===== src/rtl/tword_splitter_pkg.sv =====
// Shared definitions for the wide-to-narrow stream splitter: sizing helper,
// controller state encoding and the narrow beat pair used by downstream consumers.
package tword_splitter_pkg;

  localparam int DEF_WIDTH = 32;
  localparam int DEF_RATIO = 4;

  // Bits needed to index n beats; never narrower than one bit.
  function automatic int cnt_width(input int n);
    return (n <= 2) ? 1 : $clog2(n);
  endfunction

  typedef enum logic {
    ST_IDLE = 1'b0,
    ST_BUSY = 1'b1
  } state_t;

  typedef struct packed {
    logic [DEF_WIDTH-1:0] data;
    logic                 last;
  } beat_t;

endpackage


===== src/rtl/tword_splitter_if.sv =====
// Wide upstream side (ACTL/NEXTL/DI/CNTL) and narrow downstream side
// (ACTH/NEXTH/DO/LASTH) of the splitter, bundled for port connection.
interface tword_splitter_if
  import tword_splitter_pkg::*;
#(
  parameter int WIDTH = DEF_WIDTH,
  parameter int RATIO = DEF_RATIO
);
  localparam int CW = cnt_width(RATIO);

  // Handshake: a transfer happens on a rising CLK edge where valid (ACTL/ACTH)
  // and ready (NEXTL/NEXTH) are both high; a raised valid with its payload
  // stays put until that edge, while ready may rise and fall freely.
  logic                   ACTL;
  logic                   NEXTL;
  logic [RATIO*WIDTH-1:0] DI;
  logic [CW-1:0]          CNTL;
  logic                   ACTH;
  logic                   NEXTH;
  logic [WIDTH-1:0]       DO;
  logic                   LASTH;

  modport master (
    output ACTL, DI, CNTL, NEXTH,
    input  NEXTL, ACTH, DO, LASTH
  );

  modport slave (
    input  ACTL, DI, CNTL, NEXTH,
    output NEXTL, ACTH, DO, LASTH
  );

endinterface


===== src/rtl/tword_splitter.sv =====
// Serializes one wide word into 1..RATIO narrow beats, low slice first, with a
// registered output stage that can take the next word on the last-beat cycle.
module tword_splitter
  import tword_splitter_pkg::*;
#(
  parameter int WIDTH = DEF_WIDTH,
  parameter int RATIO = DEF_RATIO
) (
  input  logic             CLK,
  input  logic             RESET,
  tword_splitter_if.slave  bus,
  output state_t           state_dbg
);

  localparam int            CW      = cnt_width(RATIO);
  localparam logic [CW-1:0] CNT_MAX = CW'(RATIO - 1);

  state_t                       state_q, state_d;
  logic [RATIO-1:0][WIDTH-1:0]  hold_q;
  logic [CW-1:0]                cnt_q;
  logic [CW-1:0]                idx_q;
  logic                         acth_q;
  logic                         lasth_q;
  logic [WIDTH-1:0]             beat_q;

  logic          busy;
  logic          adv;
  logic          at_last;
  logic          emit;
  logic          fin;
  logic          nextl;
  logic          accept;
  logic [CW-1:0] cntl_clamped;

  // Out-of-range counts only exist when RATIO is not a power of two.
  generate
    if ((1 << CW) > RATIO) begin : g_clamp
      assign cntl_clamped = (bus.CNTL > CNT_MAX) ? CNT_MAX : bus.CNTL;
    end else begin : g_noclamp
      assign cntl_clamped = bus.CNTL;
    end
  endgenerate

  always_comb begin
    state_d = state_q;
    busy    = (state_q == ST_BUSY);
    adv     = ~acth_q | bus.NEXTH;
    at_last = (idx_q == cnt_q);
    emit    = busy & adv;
    fin     = emit & at_last;
    nextl   = ~busy | fin;
    accept  = bus.ACTL & nextl;
    if (accept) begin
      state_d = ST_BUSY;
    end else if (fin) begin
      state_d = ST_IDLE;
    end
  end

  always_ff @(posedge CLK or negedge RESET) begin
    if (!RESET) begin
      state_q <= ST_IDLE;
    end else begin
      state_q <= state_d;
    end
  end

  // Holding register: a new word may overwrite it in the same cycle its
  // last beat moves into the output register.
  always_ff @(posedge CLK or negedge RESET) begin
    if (!RESET) begin
      hold_q <= '0;
      cnt_q  <= '0;
      idx_q  <= '0;
    end else if (accept) begin
      hold_q <= bus.DI;
      cnt_q  <= cntl_clamped;
      idx_q  <= '0;
    end else if (emit && !at_last) begin
      idx_q  <= idx_q + CW'(1);
    end
  end

  always_ff @(posedge CLK or negedge RESET) begin
    if (!RESET) begin
      acth_q  <= 1'b0;
      lasth_q <= 1'b0;
      beat_q  <= '0;
    end else if (emit) begin
      acth_q  <= 1'b1;
      lasth_q <= at_last;
      beat_q  <= hold_q[idx_q];
    end else if (adv) begin
      acth_q  <= 1'b0;
    end
  end

  assign bus.NEXTL = nextl;
  assign bus.ACTH  = acth_q;
  assign bus.LASTH = lasth_q;
  assign bus.DO    = beat_q;
  assign state_dbg = state_q;

endmodule

===== src/flat_wrapper.sv =====
// flat-port wrapper written by rule: the top's interface ports become plain ports
module tword_splitter_flat import tword_splitter_pkg::*;
#(
  parameter int WIDTH = DEF_WIDTH,
  parameter int RATIO = DEF_RATIO
)
  (CLK, RESET, state_dbg, bus_ACTL, bus_DI, bus_CNTL, bus_NEXTH, bus_NEXTL, bus_ACTH, bus_DO, bus_LASTH);
  tword_splitter_if #(.WIDTH(WIDTH), .RATIO(RATIO)) bus_i ();
  input  logic CLK;
  input  logic RESET;
  output state_t state_dbg;
  input wire logic [$bits(bus_i.ACTL)-1:0] bus_ACTL;
  input wire logic [$bits(bus_i.DI)-1:0] bus_DI;
  input wire logic [$bits(bus_i.CNTL)-1:0] bus_CNTL;
  input wire logic [$bits(bus_i.NEXTH)-1:0] bus_NEXTH;
  output wire logic [$bits(bus_i.NEXTL)-1:0] bus_NEXTL;
  output wire logic [$bits(bus_i.ACTH)-1:0] bus_ACTH;
  output wire logic [$bits(bus_i.DO)-1:0] bus_DO;
  output wire logic [$bits(bus_i.LASTH)-1:0] bus_LASTH;
  assign bus_i.ACTL = bus_ACTL;
  assign bus_i.DI = bus_DI;
  assign bus_i.CNTL = bus_CNTL;
  assign bus_i.NEXTH = bus_NEXTH;
  assign bus_NEXTL = bus_i.NEXTL;
  assign bus_ACTH = bus_i.ACTH;
  assign bus_DO = bus_i.DO;
  assign bus_LASTH = bus_i.LASTH;
  tword_splitter #(.WIDTH(WIDTH), .RATIO(RATIO)) u_core (.CLK(CLK), .RESET(RESET), .bus(bus_i), .state_dbg(state_dbg));
endmodule

===== config.mk =====
export PLATFORM = ihp-sg13g2
export DESIGN_NAME = tword_splitter_flat
export DESIGN_NICKNAME = d
export VERILOG_FILES = /design/src/rtl/tword_splitter_pkg.sv /design/src/rtl/tword_splitter_if.sv /design/src/rtl/tword_splitter.sv /design/src/flat_wrapper.sv
export SDC_FILE = /design/constraint.sdc
export NUM_CORES = 1
export LEC_CHECK = 0
export BUFFER_PORTS_ARGS = -buffer_cell sg13g2_buf_1
export CAP_MARGIN = 15
export CORE_ASPECT_RATIO = 1.2
export CORE_MARGIN = 35
export CORE_UTILIZATION = 35
export DETAILED_ROUTE_END_ITERATION = 16
export GPL_TIMING_DRIVEN = 0
export HOLD_SLACK_MARGIN = 0.02
export PLACE_DENSITY = 0.59
export SLEW_MARGIN = 15
export SYNTH_ARGS = -nofsm -noshare
export SYNTH_HDL_FRONTEND = slang
export SYNTH_SLANG_ARGS = --single-unit

===== constraint.sdc =====
create_clock -name CLK -period 3.1 [get_ports CLK]
set_input_delay 0.31 -clock CLK [delete_from_list [all_inputs] [get_ports CLK]]
set_output_delay 0.31 -clock CLK [all_outputs]
set_load 0.02 [all_outputs]

# Yosys cells after proc, flatten, opt, wreduce, memory -nomap -nowiden
# Index checks and enable logic that the tools add are counted.
dict set report word_totals {
  ff_bits 167
  latchBits 0
  ram_bits 0
  romBits 0
  in_bits 134
  out_inout_bits 36
  n_memories 0
}
dict set report classes {
  n_addsub 1
  mul 0
  div 0
  n_lt_le_gt_ge 1
  eq_ne 1
  n_shift 0
  n_mux 8
  bitwise_logic 7
  reduce_logical 5
}
# cell n
set ops {}
lappend ops {{binary-select mux 32 bit (select 2 bit)} 1}
lappend ops {{2-to-1 mux 32 bit} 1}
lappend ops {{nonzero test 2 bit} 3}
lappend ops {{2-to-1 mux 1 bit} 4}
lappend ops {{2-to-1 mux 2 bit} 2}
lappend ops {{AND 1 bit} 3}
lappend ops {{< comparator 2 x 3 -> 1 bit, second input constant} 1}
lappend ops {{adder 2 x 1 -> 2 bit, second input constant} 1}
lappend ops {{== test 2 bit} 1}
lappend ops {{inverter 1 bit} 2}
lappend ops {{OR 1 bit} 2}
lappend ops {{logical AND 1 bit} 1}
lappend ops {{logical NOT 1 bit} 1}

# Logic depth before layout (Yosys ltp)
# Gate-level depths: netlist of the first run.
dict set report depth {
  ltp_word 7
  ltp_mapped 7
}

# Least setup slack after synthesis of the first run
# No wires, ideal clock.
dict set report synth_path {
  path_kind {reg2reg}
  startpoint {register u_core.idx_q[0]}
  endpoint {register u_core.cnt_q[0]}
  setup_ns 0.122
  t_arrival_ns 1.053
  required_time_ns 2.978
  path_slack_ns 1.926
  stages_incl_launch_ff 8
  n_path_buf 3
  synth_period_minus_slack_ns 1.174
  cell_sequence {dfrbpq_1 > buf_4 > xnor2_1 > nand3_1 > a21oi_2 > buf_8 > buf_8 > mux2_1}
}
dict set report synth_via {
  elab_chain_cells 4
}
# element line
set synth_lines {}
lappend synth_lines {{start, declared} tword_splitter.sv:21} ;# logic [CW-1:0] idx_q;
lappend synth_lines {{start signal, assigned} tword_splitter.sv:80} ;# idx_q <= idx_q + CW'(1);
lappend synth_lines {{== test 2 bit} tword_splitter.sv:48} ;# at_last = (idx_q == cnt_q);
lappend synth_lines {{AND 1 bit} tword_splitter.sv:50} ;# fin = emit & at_last;
lappend synth_lines {{OR 1 bit} tword_splitter.sv:51} ;# nextl = ~busy | fin;
lappend synth_lines {{AND 1 bit} tword_splitter.sv:52} ;# accept = bus.ACTL & nextl;
lappend synth_lines {{end signal, assigned} tword_splitter.sv:77} ;# cnt_q <= cntl_clamped;
lappend synth_lines {{end, declared} tword_splitter.sv:20} ;# logic [CW-1:0] cnt_q;
# No other way between the ends.
# A chain may end at the register's enable or synchronous reset.

# Final worst setup path of the first run
dict set report layout_path {
  startpoint {register u_core.idx_q[0]}
  endpoint {register u_core.hold_q[86] in the netlist's numbering}
}
dict set report layout_via {
  elab_chain_cells 4
}
# element line
set layout_lines {}
lappend layout_lines {{== test 2 bit} tword_splitter.sv:48}
lappend layout_lines {{AND 1 bit} tword_splitter.sv:50}
lappend layout_lines {{OR 1 bit} tword_splitter.sv:51}
lappend layout_lines {{AND 1 bit} tword_splitter.sv:52}
lappend layout_lines {{end signal, assigned} tword_splitter.sv:76} ;# hold_q <= bus.DI;
lappend layout_lines {{end, declared} tword_splitter.sv:19} ;# logic [RATIO-1:0][WIDTH-1:0] hold_q;
# No other way between the ends.

==> results.py, run 1 <==
metrics = {
    "final_layout": {
        "n_antenna_cell": 0,
        "syn_to_final_growth_pct": 24.31,
        "fin_nets": 825,
        "layout-drive-gt1-share_pct": 9.483,
    },
    "place": {
        "globalplace.congestion": 0.5534,
        "port_buffers": 169,
        "hpwlAfterDp_um": 25720,
    },
    "setup_path": {
        "r2r-start": "u_core.idx_q[0]",
        "critical_path.cell_chain": "buf_4 -> buf_1 -> xnor2_1 -> nand3_1 -> a21oi_2 -> buf_8 -> buf_1 -> buf_8 -> buf_1 -> mux2_1",
        "cpPeakStageDelay_ps": 310,
        "required_ps": 3350,
        "slowest_stage": "buf_1",
        "crit_start": "u_core.idx_q[0]",
        "ff2ff_setup_slack_ps": 700,
        "cp.arrival_ps": 2650,
        "rr_endpoint": "u_core.hold_q[86]",
        "critPathLaunchType": "register",
        "r2r.worst_path.cells": 10,
        "crit_fanout": 8,
        "worst-setup-path-type": "reg -> reg",
        "cp_common_cell": "buf_1",
        "end_kind": "register",
        "crit_end": "u_core.hold_q[86]",
    },
    "timing": {
        "hold_violations": 0,
        "holdWs_ps": 126.1,
        "finalCriticalPeriod_ps": 2400,
        "skew_ps": 8.137,
        "min_period_over_period_pct": 77.41,
        "fmaxAchievable_mhz": 416.7,
        "setup_viol": 0,
        "setup_tns_ps": 0,
        "drv_fanout": 1,
        "maxSlewViolCount": 0,
        "grt_setup_unrepaired": "false",
        "worst_pin_slew_ps": 479.6,
        "relSlewSlack_pct": 80.87,
    },
    "detailed_routing": {
        "first_pass_iters": 4,
        "drtIter0Drc": 100,
        "num_vias": 4428,
        "drt-vias-per-instance": 6.362,
        "route.detailed.drc": 0,
        "wirelength_um": 31920,
        "ant_nets": 0,
        "avgRoutedWirePerCell_um": 45.86,
    },
    "yosys": {
        "syn-cell-area_um2": 13000,
        "netlist_top_cells_area": "dfrbpq_1, mux2_1, mux4_1, buf_8, buf_1",
        "netlist-cell-type-count": 22,
        "yosysWarnings": 1,
        "syn_area_per_cell_um2": 31.18,
        "synth_top_area_share_pct": 62.93,
        "synth_top_cell_by_area": "dfrbpq_1",
        "syn_nets": 551,
        "synth-seq-area-share_pct": 62.93,
        "synth-seq-cells": 167,
        "syn_inst": 417,
    },
    "run_status": {
        "status": "finished with violations",
        "violations": "fanout limit",
    },
    "floorplanning": {
        "fp.coreArea_um2": 36520,
        "die_area_um2": 69140,
        "die_h_um": 281.1,
        "die-width_um": 245.9,
        "initial_core_util_pct": 35.59,
        "io_pins": 170,
        "rows": 55,
        "tap-cell-count": 0,
    },
    "clocking": {
        "ctsLongestPathBuffers": 3,
        "clkTransAtPathRegs_ps": 30,
        "cts_root_buffer": "buf_8",
        "cts.sinks": 167,
        "postCtsSetupBuffers": 0,
        "clk_latency_ps": 370,
        "postCtsResizedCells": 0,
        "cts-buffers-inserted": 49,
        "cts_tree": "built",
        "htree_levels": 5,
        "ctsHoldBuffers": 0,
    },
    "pwr": {
        "p_per_area_nw_per_um2": 617.3,
        "vdd_drop_max_mv": 5.279,
        "finalPower_mw": 9.976,
        "p_leak_nw": 1402,
    },
    "global_routing": {
        "antenna_found_initial": 0,
        "grt_pass1_wl_um": 45630,
        "grt_max_degree": 17,
        "grt_pass1_vias": 5131,
        "grt_usage_pct": 6.142,
        "gr-total-overflow": 0,
    },
    "worst_hold_path": {
        "hp-class": "in -> reg",
        "holdPathStages": 2,
    },
    "job": {
        "maxCapViolations": 0,
    },
}
==> cell usage after synthesis <==
library cell / n
buf_2: 3
nand2_1: 6
buf_8: 11
nand4_1: 1
dfrbpq_1: 167
a21oi_1: 1
nor3_1: 1
nand2b_1: 1
xnor2_1: 2
or3_1: 1
buf_1: 11
mux4_1: 32
inv_1: 4
nor2b_1: 1
nor4_1: 1
and2_1: 1
mux2_1: 162
nand3_1: 5
nand3b_1: 1
o21ai_1: 2
buf_4: 2
a21oi_2: 1
==> placed cells by master (no fill, tap or decap), drive strengths merged <==
cell type  synthesis  layout
nor2b              1       1
inv                4      11
nand2              6       6
dfrbpq           167     167
xnor2              2       2
nor4               1       1
o21ai              2       2
nand3b             1       1
nand4              1       1
a21oi              2       2
and2               1       1
nand2b             1       1
mux4              32      32
nand3              5       5
mux2             162     162
nor3               1       1
or3                1       1
buf               27     299
==> power by group <==
group,switching (mW),internal [mW],total (mW)
combinational,1.15,1.75,2.90
clock,0.710,1.54,2.25
sequential,0.361,4.47,4.83
==> per-stage QoR <==
stage / util (%) / instances / setup slack [ps] / cell area, um2
after floorplan: - / 417 / 1926 / 13000
after global placement: 38.95 / 586 / -1314 / 14230
after detailed placement: 40.02 / 640 / 672.1 / 14620
after CTS: 44.25 / 696 / 652.1 / 16160
after global routing: 44.25 / 696 / 505.6 / 16160
final: 44.25 / 696 / 700.3 / 16160
==> flip-flops by register name (all words and copies together) (netlist names) <==
register          count
u_core.bus.LASTH      1
u_core.state_dbg      1
u_core.idx_q          2
u_core.cnt_q          2
u_core.hold_q       128
u_core.bus.ACTH       1
u_core.bus.DO        32
==> layer usage <==
layer	wire length [um]	vias to the layer above	GRT usage, %
Metal1	-	2287	-
Metal2	17400	2106	15.07
Metal3	14370	35	9.989
Metal4	146	0	0
Metal5	0	-	0
==> cell type report <==
type / instances / area, um2
Fill cell: 2045 / 20360
Sequential cell: 167 / 8181
Multi-Input combinational cell: 219 / 4402
Timing Repair Buffer: 223 / 1618
Clock buffer: 49 / 1504
Buffer: 27 / 395.5
Clock inverter: 7 / 38.10
Inverter: 4 / 21.77
==> critical path: cells and delay by family (launching register included) <==
family | cells | cell delay [ps]
buf+inv | 6 | 1220
xor+xnor | 1 | 280
mux | 1 | 240
simple gates | 1 | 190
flops | 1 | 170
compound gates | 1 | 160
==> how the worst min path moves through the flow <==
stage                               endpoint         startpoint
after detailed placement    u_core.bus.LASTH   u_core.bus.LASTH
after floorplan            u_core.hold_q[32]  u_core.hold_q[32]
after global placement      u_core.bus.LASTH   u_core.bus.LASTH
after global routing      u_core.hold_q[120]        bus_DI[120]
final                     u_core.hold_q[120]        bus_DI[120]
after CTS                    u_core.cnt_q[0]        bus_CNTL[0]
==> cell families after synthesis <==
family	Yosys count	share of synthesized area (%)
muxes	194	31.99
DFF	167	62.93
buffers and inverters	31	3.210
and+or+nand+nor	19	1.326
AOI/OAI and AO/OA	4	0.3210
xor gates and xnor gates	2	0.2233
Note: power is estimated with default switching activity, not from simulation.
==> run 2: changes to the inputs <==
Settings changed: ABC_AREA set to 1, PLACE_DENSITY 0.59 to 0.58.
Clock period 3.1 ns to 2.4 ns, I/O delays scaled along.
==> run 2 against run 1 <==
Net effect:
- the flow still finishes with violations (fanout limit)
- critical path type unchanged
- flip-flop and latch count is the same
- synthesized cell count increased by 130%
- clock skew down 0.90 ps
- core utilization increased by 3.1 points
- maximum frequency increased by 30%
- non-clock buffer count increased by 165
- critical path depth up 3
- largest power group unchanged
- critical endpoint is now u_core.hold_q[60]
- synthesized area up 13%
- register-to-register slack lost 140 ps
- sequential power is 25% higher
- global-route usage increased by 1.5 points
==> results.py, run 2 <==
metrics = {
    "run_status": {
        "status": "finished with violations",
        "violations": "fanout limit",
    },
    "place": {
        "globalplace.congestion": 0.5293,
        "port_buffers": 168,
        "dpl.cell_count": 1210,
        "post_dp_cell_area_um2": 16680,
        "place_ws_ps": 517.5,
        "hpwlAfterDp_um": 36010,
    },
    "final_layout": {
        "final_area_um2": 19430,
        "register_area_um2": 8181,
        "layout_common_cells": "buf_1, nand2_1, dfrbpq_1",
        "multi_input_area_um2": 5585,
        "instances_no_fill": 1340,
        "fillers": 2483,
        "n_antenna_cell": 0,
        "largest_reg_flops": 128,
        "syn_to_final_growth_pct": 31.81,
        "layout-drive-gt1-share_pct": 7.463,
        "layout_commonest_cell": "buf_1",
        "largest_register": "u_core.hold_q",
        "fin_nets": 1469,
    },
    "floorplanning": {
        "die_area_um2": 75870,
        "io_pins": 170,
        "rows": 58,
        "die-width_um": 257.3,
        "die_h_um": 294.8,
        "initial_core_util_pct": 35.92,
        "fp.coreArea_um2": 41040,
        "tap-cell-count": 0,
    },
    "setup_path": {
        "crit_cells": 13,
        "cpLargestDelayFamily": "buffers and inverters",
        "r2r.worst_path.cells": 13,
        "critPathLaunchType": "register",
        "cp_common_cell": "buf_8",
        "end_kind": "register",
        "cpPeakStageDelay_ps": 360,
        "cp.arrival_ps": 2090,
        "critical_path.cell_chain": "buf_8 -> xnor2_1 -> nand3_1 -> nand2_1 -> buf_8 -> nand2_2 -> buf_4 -> buf_16 -> buf_1 -> buf_8 -> buf_1 -> nand2_2 -> nand2_1",
        "required_ps": 2650,
        "slowest_stage": "buf_1",
        "worst-setup-path-type": "reg -> reg",
        "crit_fanout": 8,
        "critPathBufInv": 7,
    },
    "timing": {
        "finalCriticalPeriod_ps": 1841,
        "hold_violations": 0,
        "skew_ps": 7.241,
        "maxSlewViolCount": 0,
        "setup_ws_ps": 559.2,
        "relSlewSlack_pct": 82.07,
        "worst_pin_slew_ps": 449.5,
        "setup_viol": 0,
        "fmaxAchievable_mhz": 543.2,
        "min_period_over_period_pct": 76.70,
        "drv_fanout": 1,
        "grt_setup_unrepaired": "false",
    },
    "yosys": {
        "yosys.cell_count.top_type": "nand2_1",
        "synthSimpleGateAreaFrac_pct": 31.21,
        "netlist-cell-type-count": 19,
        "syn_nets": 1077,
        "synth_top_cell_by_area": "dfrbpq_1",
        "dominantRegCellSynth": "dfrbpq_1",
        "muxShareOfSynthArea_pct": 0,
        "synth-seq-area-share_pct": 55.51,
        "synth_xor_area_share_pct": 0.1970,
        "synth_comb_area_leader": "simple AND/OR/NAND/NOR gates",
        "syn-cell-area_um2": 14740,
        "synthTopCellsByCount": "nand2_1, dfrbpq_1, nand3_1, nand2b_1, buf_1",
        "synth-compound-area-share_pct": 6.479,
        "yosysWarnings": 1,
        "syn_inst": 943,
        "synth-seq-cells": 167,
        "syn_area_per_cell_um2": 15.63,
        "synth_top_area_share_pct": 55.51,
        "netlist_top_cells_area": "dfrbpq_1, nand2_1, nand3_1, nand2b_1, a22oi_1",
    },
    "detailed_routing": {
        "metal2_length_um": 23290,
        "ant_nets": 0,
        "first_pass_iters": 5,
        "routed-wl-metal4_um": 832,
        "drt-vias-per-instance": 5.628,
        "num_vias": 7541,
        "route.metal3.wl_um": 20090,
        "drtIter0Drc": 426,
        "avgRoutedWirePerCell_um": 32.99,
        "wirelength_um": 44210,
        "route.detailed.drc": 0,
    },
    "job": {
        "maxCapViolations": 0,
    },
    "pwr": {
        "p_leak_nw": 1470,
        "p_per_area_nw_per_um2": 678.0,
        "vdd_drop_max_mv": 21.27,
        "finalPower_mw": 13.17,
    },
    "clocking": {
        "cts.sinks": 167,
        "ctsLongestPathBuffers": 3,
        "clkTransAtPathRegs_ps": 30,
        "postCtsSetupBuffers": 0,
        "cts_tree": "built",
        "cts-buffers-inserted": 49,
        "cts_root_buffer": "buf_8",
        "htree_levels": 5,
        "clk_latency_ps": 380,
        "postCtsResizedCells": 0,
        "ctsHoldBuffers": 27,
    },
    "worst_hold_path": {
        "hp-class": "in -> reg",
        "holdPathStages": 3,
    },
    "global_routing": {
        "grt_max_degree": 17,
        "grt_pass1_wl_um": 62320,
        "gr-total-overflow": 0,
        "antenna_found_initial": 0,
        "grt_usage_pct": 7.635,
        "grt_pass1_vias": 7775,
    },
}
[run 2: tightest hold or removal path, cell delays in order]
cell,delay (ps)
buf_1,50
nand3_1,40
nand2_1,40
[run 2: cell type report]
cell class / instances / share of cell area, %
Buffer: 74 / 4.006
Clock buffer: 49 / 7.742
Clock inverter: 7 / 0.1961
Inverter: 36 / 1.009
Multi-Input combinational cell: 666 / 28.74
Sequential cell: 167 / 42.11
Timing Repair Buffer: 341 / 16.19
[run 2: final timing paths]
kind	from	to	slack, ps
max reg2reg	u_core.idx_q[1]	u_core.hold_q[60]	560
min in group asynchronous	RESET	u_core.hold_q[60]	490
min reg2reg	u_core.hold_q[17]	u_core.hold_q[17]	280
min	bus_DI[40]	u_core.hold_q[40]	40
max	u_core.idx_q[1]	u_core.hold_q[60]	560
max in group asynchronous	RESET	u_core.hold_q[15]	1450
[run 2: logic make-up (layout without fill, tap and decap cells)]
| kind of cell | count (synthesis) | after routing |
|---|---|---|
| AND/OR/NAND/NOR | 565 | 565 |
| AO/OA/AOI/OAI | 99 | 99 |
| flip-flops | 167 | 167 |
| buffers and inverters | 110 | 507 |
| XOR/XNOR | 2 | 2 |
[run 2: power by group]
group | internal, mW | switching, mW
combinational | 1.66 | 2.52
clock | 1.99 | 0.954
sequential | 5.64 | 0.406
total | 9.29 | 3.88
[run 2: per-layer routing]
| layer | vias to the layer above | track usage [%] | share of wire (%) |
|---|---|---|---|
| Metal3 | 118 | 12.53 | 45 |
| Metal2 | 3437 | 18.62 | 53 |
| Metal4 | 0 | 0 | 1.9 |
| Metal1 | 3986 | - | - |
| Metal5 | - | 0 | 0 |
[run 2: per-stage QoR]
| stage | TNS (ps) | util [%] | hold slack (ps) |
|---|---|---|---|
| finish | 0 | 47.34 | 37.75 |
| CTS | 0 | 45.47 | 20.05 |
| global placement | -369460 | 38.89 | 273.1 |
| detailed placement | 0 | 40.64 | 274.9 |
| floorplan | 0 | - | 262.6 |
| global route | 0 | 47.34 | 20.26 |
==> run 3: changes to the inputs <==
Settings changed: PLACE_DENSITY 0.58 to 0.6.
Clock period 2.4 ns to 1.5 ns, I/O delays scaled along.
==> run 3 against run 2 <==
Net effect:
- the flow still finishes with violations (fanout limit)
- power up 63%
- sequential share of layout area is 2.2 points lower
- sequential power increased by 60%
- highest routed layer unchanged
- critical path depth shrank 3
- largest cell class unchanged
==> results.py, run 3 (synthesis gave the netlist of run 2 again) <==
metrics = {
    "timing": {
        "holdWs_ps": 113.6,
        "drv_fanout": 1,
        "skew_ps": 8.038,
        "setup_viol": 0,
        "maxSlewViolCount": 0,
        "hold_violations": 0,
        "finalCriticalPeriod_ps": 1402,
        "relSlewSlack_pct": 88.69,
        "grt_setup_unrepaired": "false",
        "min_period_over_period_pct": 93.45,
        "worst_pin_slew_ps": 283.5,
        "fmaxAchievable_mhz": 713.4,
    },
    "worst_hold_path": {
        "hp-start": "bus_ACTL",
        "hp-class": "in -> reg",
    },
    "final_layout": {
        "layout-drive-gt1-share_pct": 8.714,
        "layout_common_cells": "buf_1, nand2_1, dfrbpq_1",
        "layout_commonest_cell": "buf_1",
        "n_antenna_cell": 0,
        "instances_no_fill": 1400,
        "fin_util_pct": 50.00,
        "syn_to_final_growth_pct": 39.23,
        "largest_register": "u_core.hold_q",
        "fin_nets": 1529,
        "largest_reg_flops": 128,
    },
    "detailed_routing": {
        "wirelength_um": 44690,
        "num_vias": 7826,
        "drtIter0Drc": 357,
        "metal2_length_um": 23040,
        "route.metal3.wl_um": 20170,
        "avgRoutedWirePerCell_um": 31.92,
        "route.detailed.drc": 0,
        "ant_nets": 0,
        "top_layer_used": "Metal4",
        "drt-vias-per-instance": 5.590,
        "routed-wl-metal4_um": 1474,
        "first_pass_iters": 4,
    },
    "clocking": {
        "cts_root_buffer": "buf_8",
        "clkTransAtPathRegs_ps": 30,
        "cts-buffers-inserted": 49,
        "clk_latency_ps": 380,
        "cts_tree": "built",
        "cts.sinks": 167,
        "ctsLongestPathBuffers": 3,
        "htree_levels": 5,
    },
    "setup_path": {
        "slowest_stage": "dlygate4sd3_1",
        "crit_fanout": 8,
        "worst-setup-path-type": "in -> reg",
        "r2r-start": "u_core.idx_q[1]",
        "critPathLaunchType": "input port",
        "end_kind": "register",
        "rr_endpoint": "u_core.hold_q[84]",
        "cp_common_cell": "buf_1",
        "crit_end": "u_core.bus.DO[11]",
        "required_ps": 1750,
        "cpPeakStageDelay_ps": 370,
        "r2r.worst_path.cells": 11,
        "cp.arrival_ps": 1650,
        "critical_path.cell_chain": "dlygate4sd3_1 -> buf_1 -> inv_1 -> a21oi_1 -> buf_2 -> buf_1 -> buf_2 -> buf_1 -> buf_1 -> a21oi_1",
        "ff2ff_setup_slack_ps": 110,
        "crit_start": "bus_NEXTH",
    },
    "pwr": {
        "switchingPower_mw": 6.232,
        "pwr-share-clk_pct": 22.0,
        "p_leak_nw": 1426,
        "vdd_drop_max_mv": 34.32,
        "swShare_pct": 29.11,
        "p_comb_share_pct": 32.8,
        "p_per_area_nw_per_um2": 1043,
        "internal-power_mw": 15.18,
        "sequentialPowerShare_pct": 45.3,
    },
    "global_routing": {
        "grt_pass1_vias": 8333,
        "grt_pass1_wl_um": 64530,
        "gr-total-overflow": 0,
        "antenna_found_initial": 0,
        "grt_usage_pct": 7.792,
        "grt_max_degree": 17,
    },
    "floorplanning": {
        "io_pins": 170,
        "fp.coreArea_um2": 41040,
        "die_area_um2": 75870,
        "rows": 58,
        "die_h_um": 294.8,
        "initial_core_util_pct": 35.92,
        "tap-cell-count": 0,
        "die-width_um": 257.3,
    },
    "place": {
        "port_buffers": 168,
        "hpwlAfterDp_um": 35780,
        "dpl.cell_count": 1211,
        "globalplace.congestion": 0.5344,
    },
    "run_status": {
        "status": "finished with violations",
        "violations": "fanout limit",
    },
    "job": {
        "maxCapViolations": 0,
    },
}
==> run 3: power by group through the flow <==
stage	clock network, mW	logic, mW	registers (mW)
2_1_floorplan	0	3.93	9.83
3_3_place_gp	0	6.03	9.78
3_5_place_dp	0	6.58	9.72
4_1_cts	4.73	6.93	9.68
5_1_grt	4.96	7.89	9.82
6_report	4.71	7.01	9.69
==> run 3: area by class of cell <==
cell class                 instances  area [um2]
clock inverter                     7       38.10
clock buffer                      49        1504
multi-input combinational        666        5585
sequential                       167        8181
timing repair buffer             401        4224
inverter                          36       196.0
buffer                            74       794.7
fill                            2428       20520
==> run 3: worst min path at each step <==
stage,cells after the start,end
after floorplan,0,u_core.bus.ACTH
after global placement,2,u_core.hold_q[15]
after detailed placement,2,u_core.hold_q[18]
after CTS,4,u_core.hold_q[13]
after global routing,4,u_core.hold_q[12]
final,4,u_core.hold_q[13]
==> run 3: stage by stage <==
step	total power, mW	setup slack, ps	area [um2]	setup TNS, ps
3_5_place_dp	16.30	-316.0	16690	-14620
4_1_cts	21.35	2.403	20420	0
6_report	21.41	98.22	20520	0
3_3_place_gp	15.81	-3051	15960	-501100
2_1_floorplan	13.77	449.7	14740	0
5_1_grt	22.67	3.349	20520	0
==> run 3: routing by layer <==
metal	global-route usage [%]	up-vias
Metal1	-	4098
Metal2	19.20	3546
Metal3	12.54	182
Metal4	0.1024	0
Metal5	0	-
==> run 3: what timing repair did <==
item,CTS,global route
setup buffers,0,2
endpoints found under the hold margin,131,0
gates cloned,0,0
gates resized for setup,18,19
pin swaps,0,2
setup endpoints to repair,73,84
hold buffers,131,0
==> run 3: critical path, delay by kind of cell <==
family / cells / cell delay, ps
compound gates: 2 / 180
buf+inv: 8 / 1310
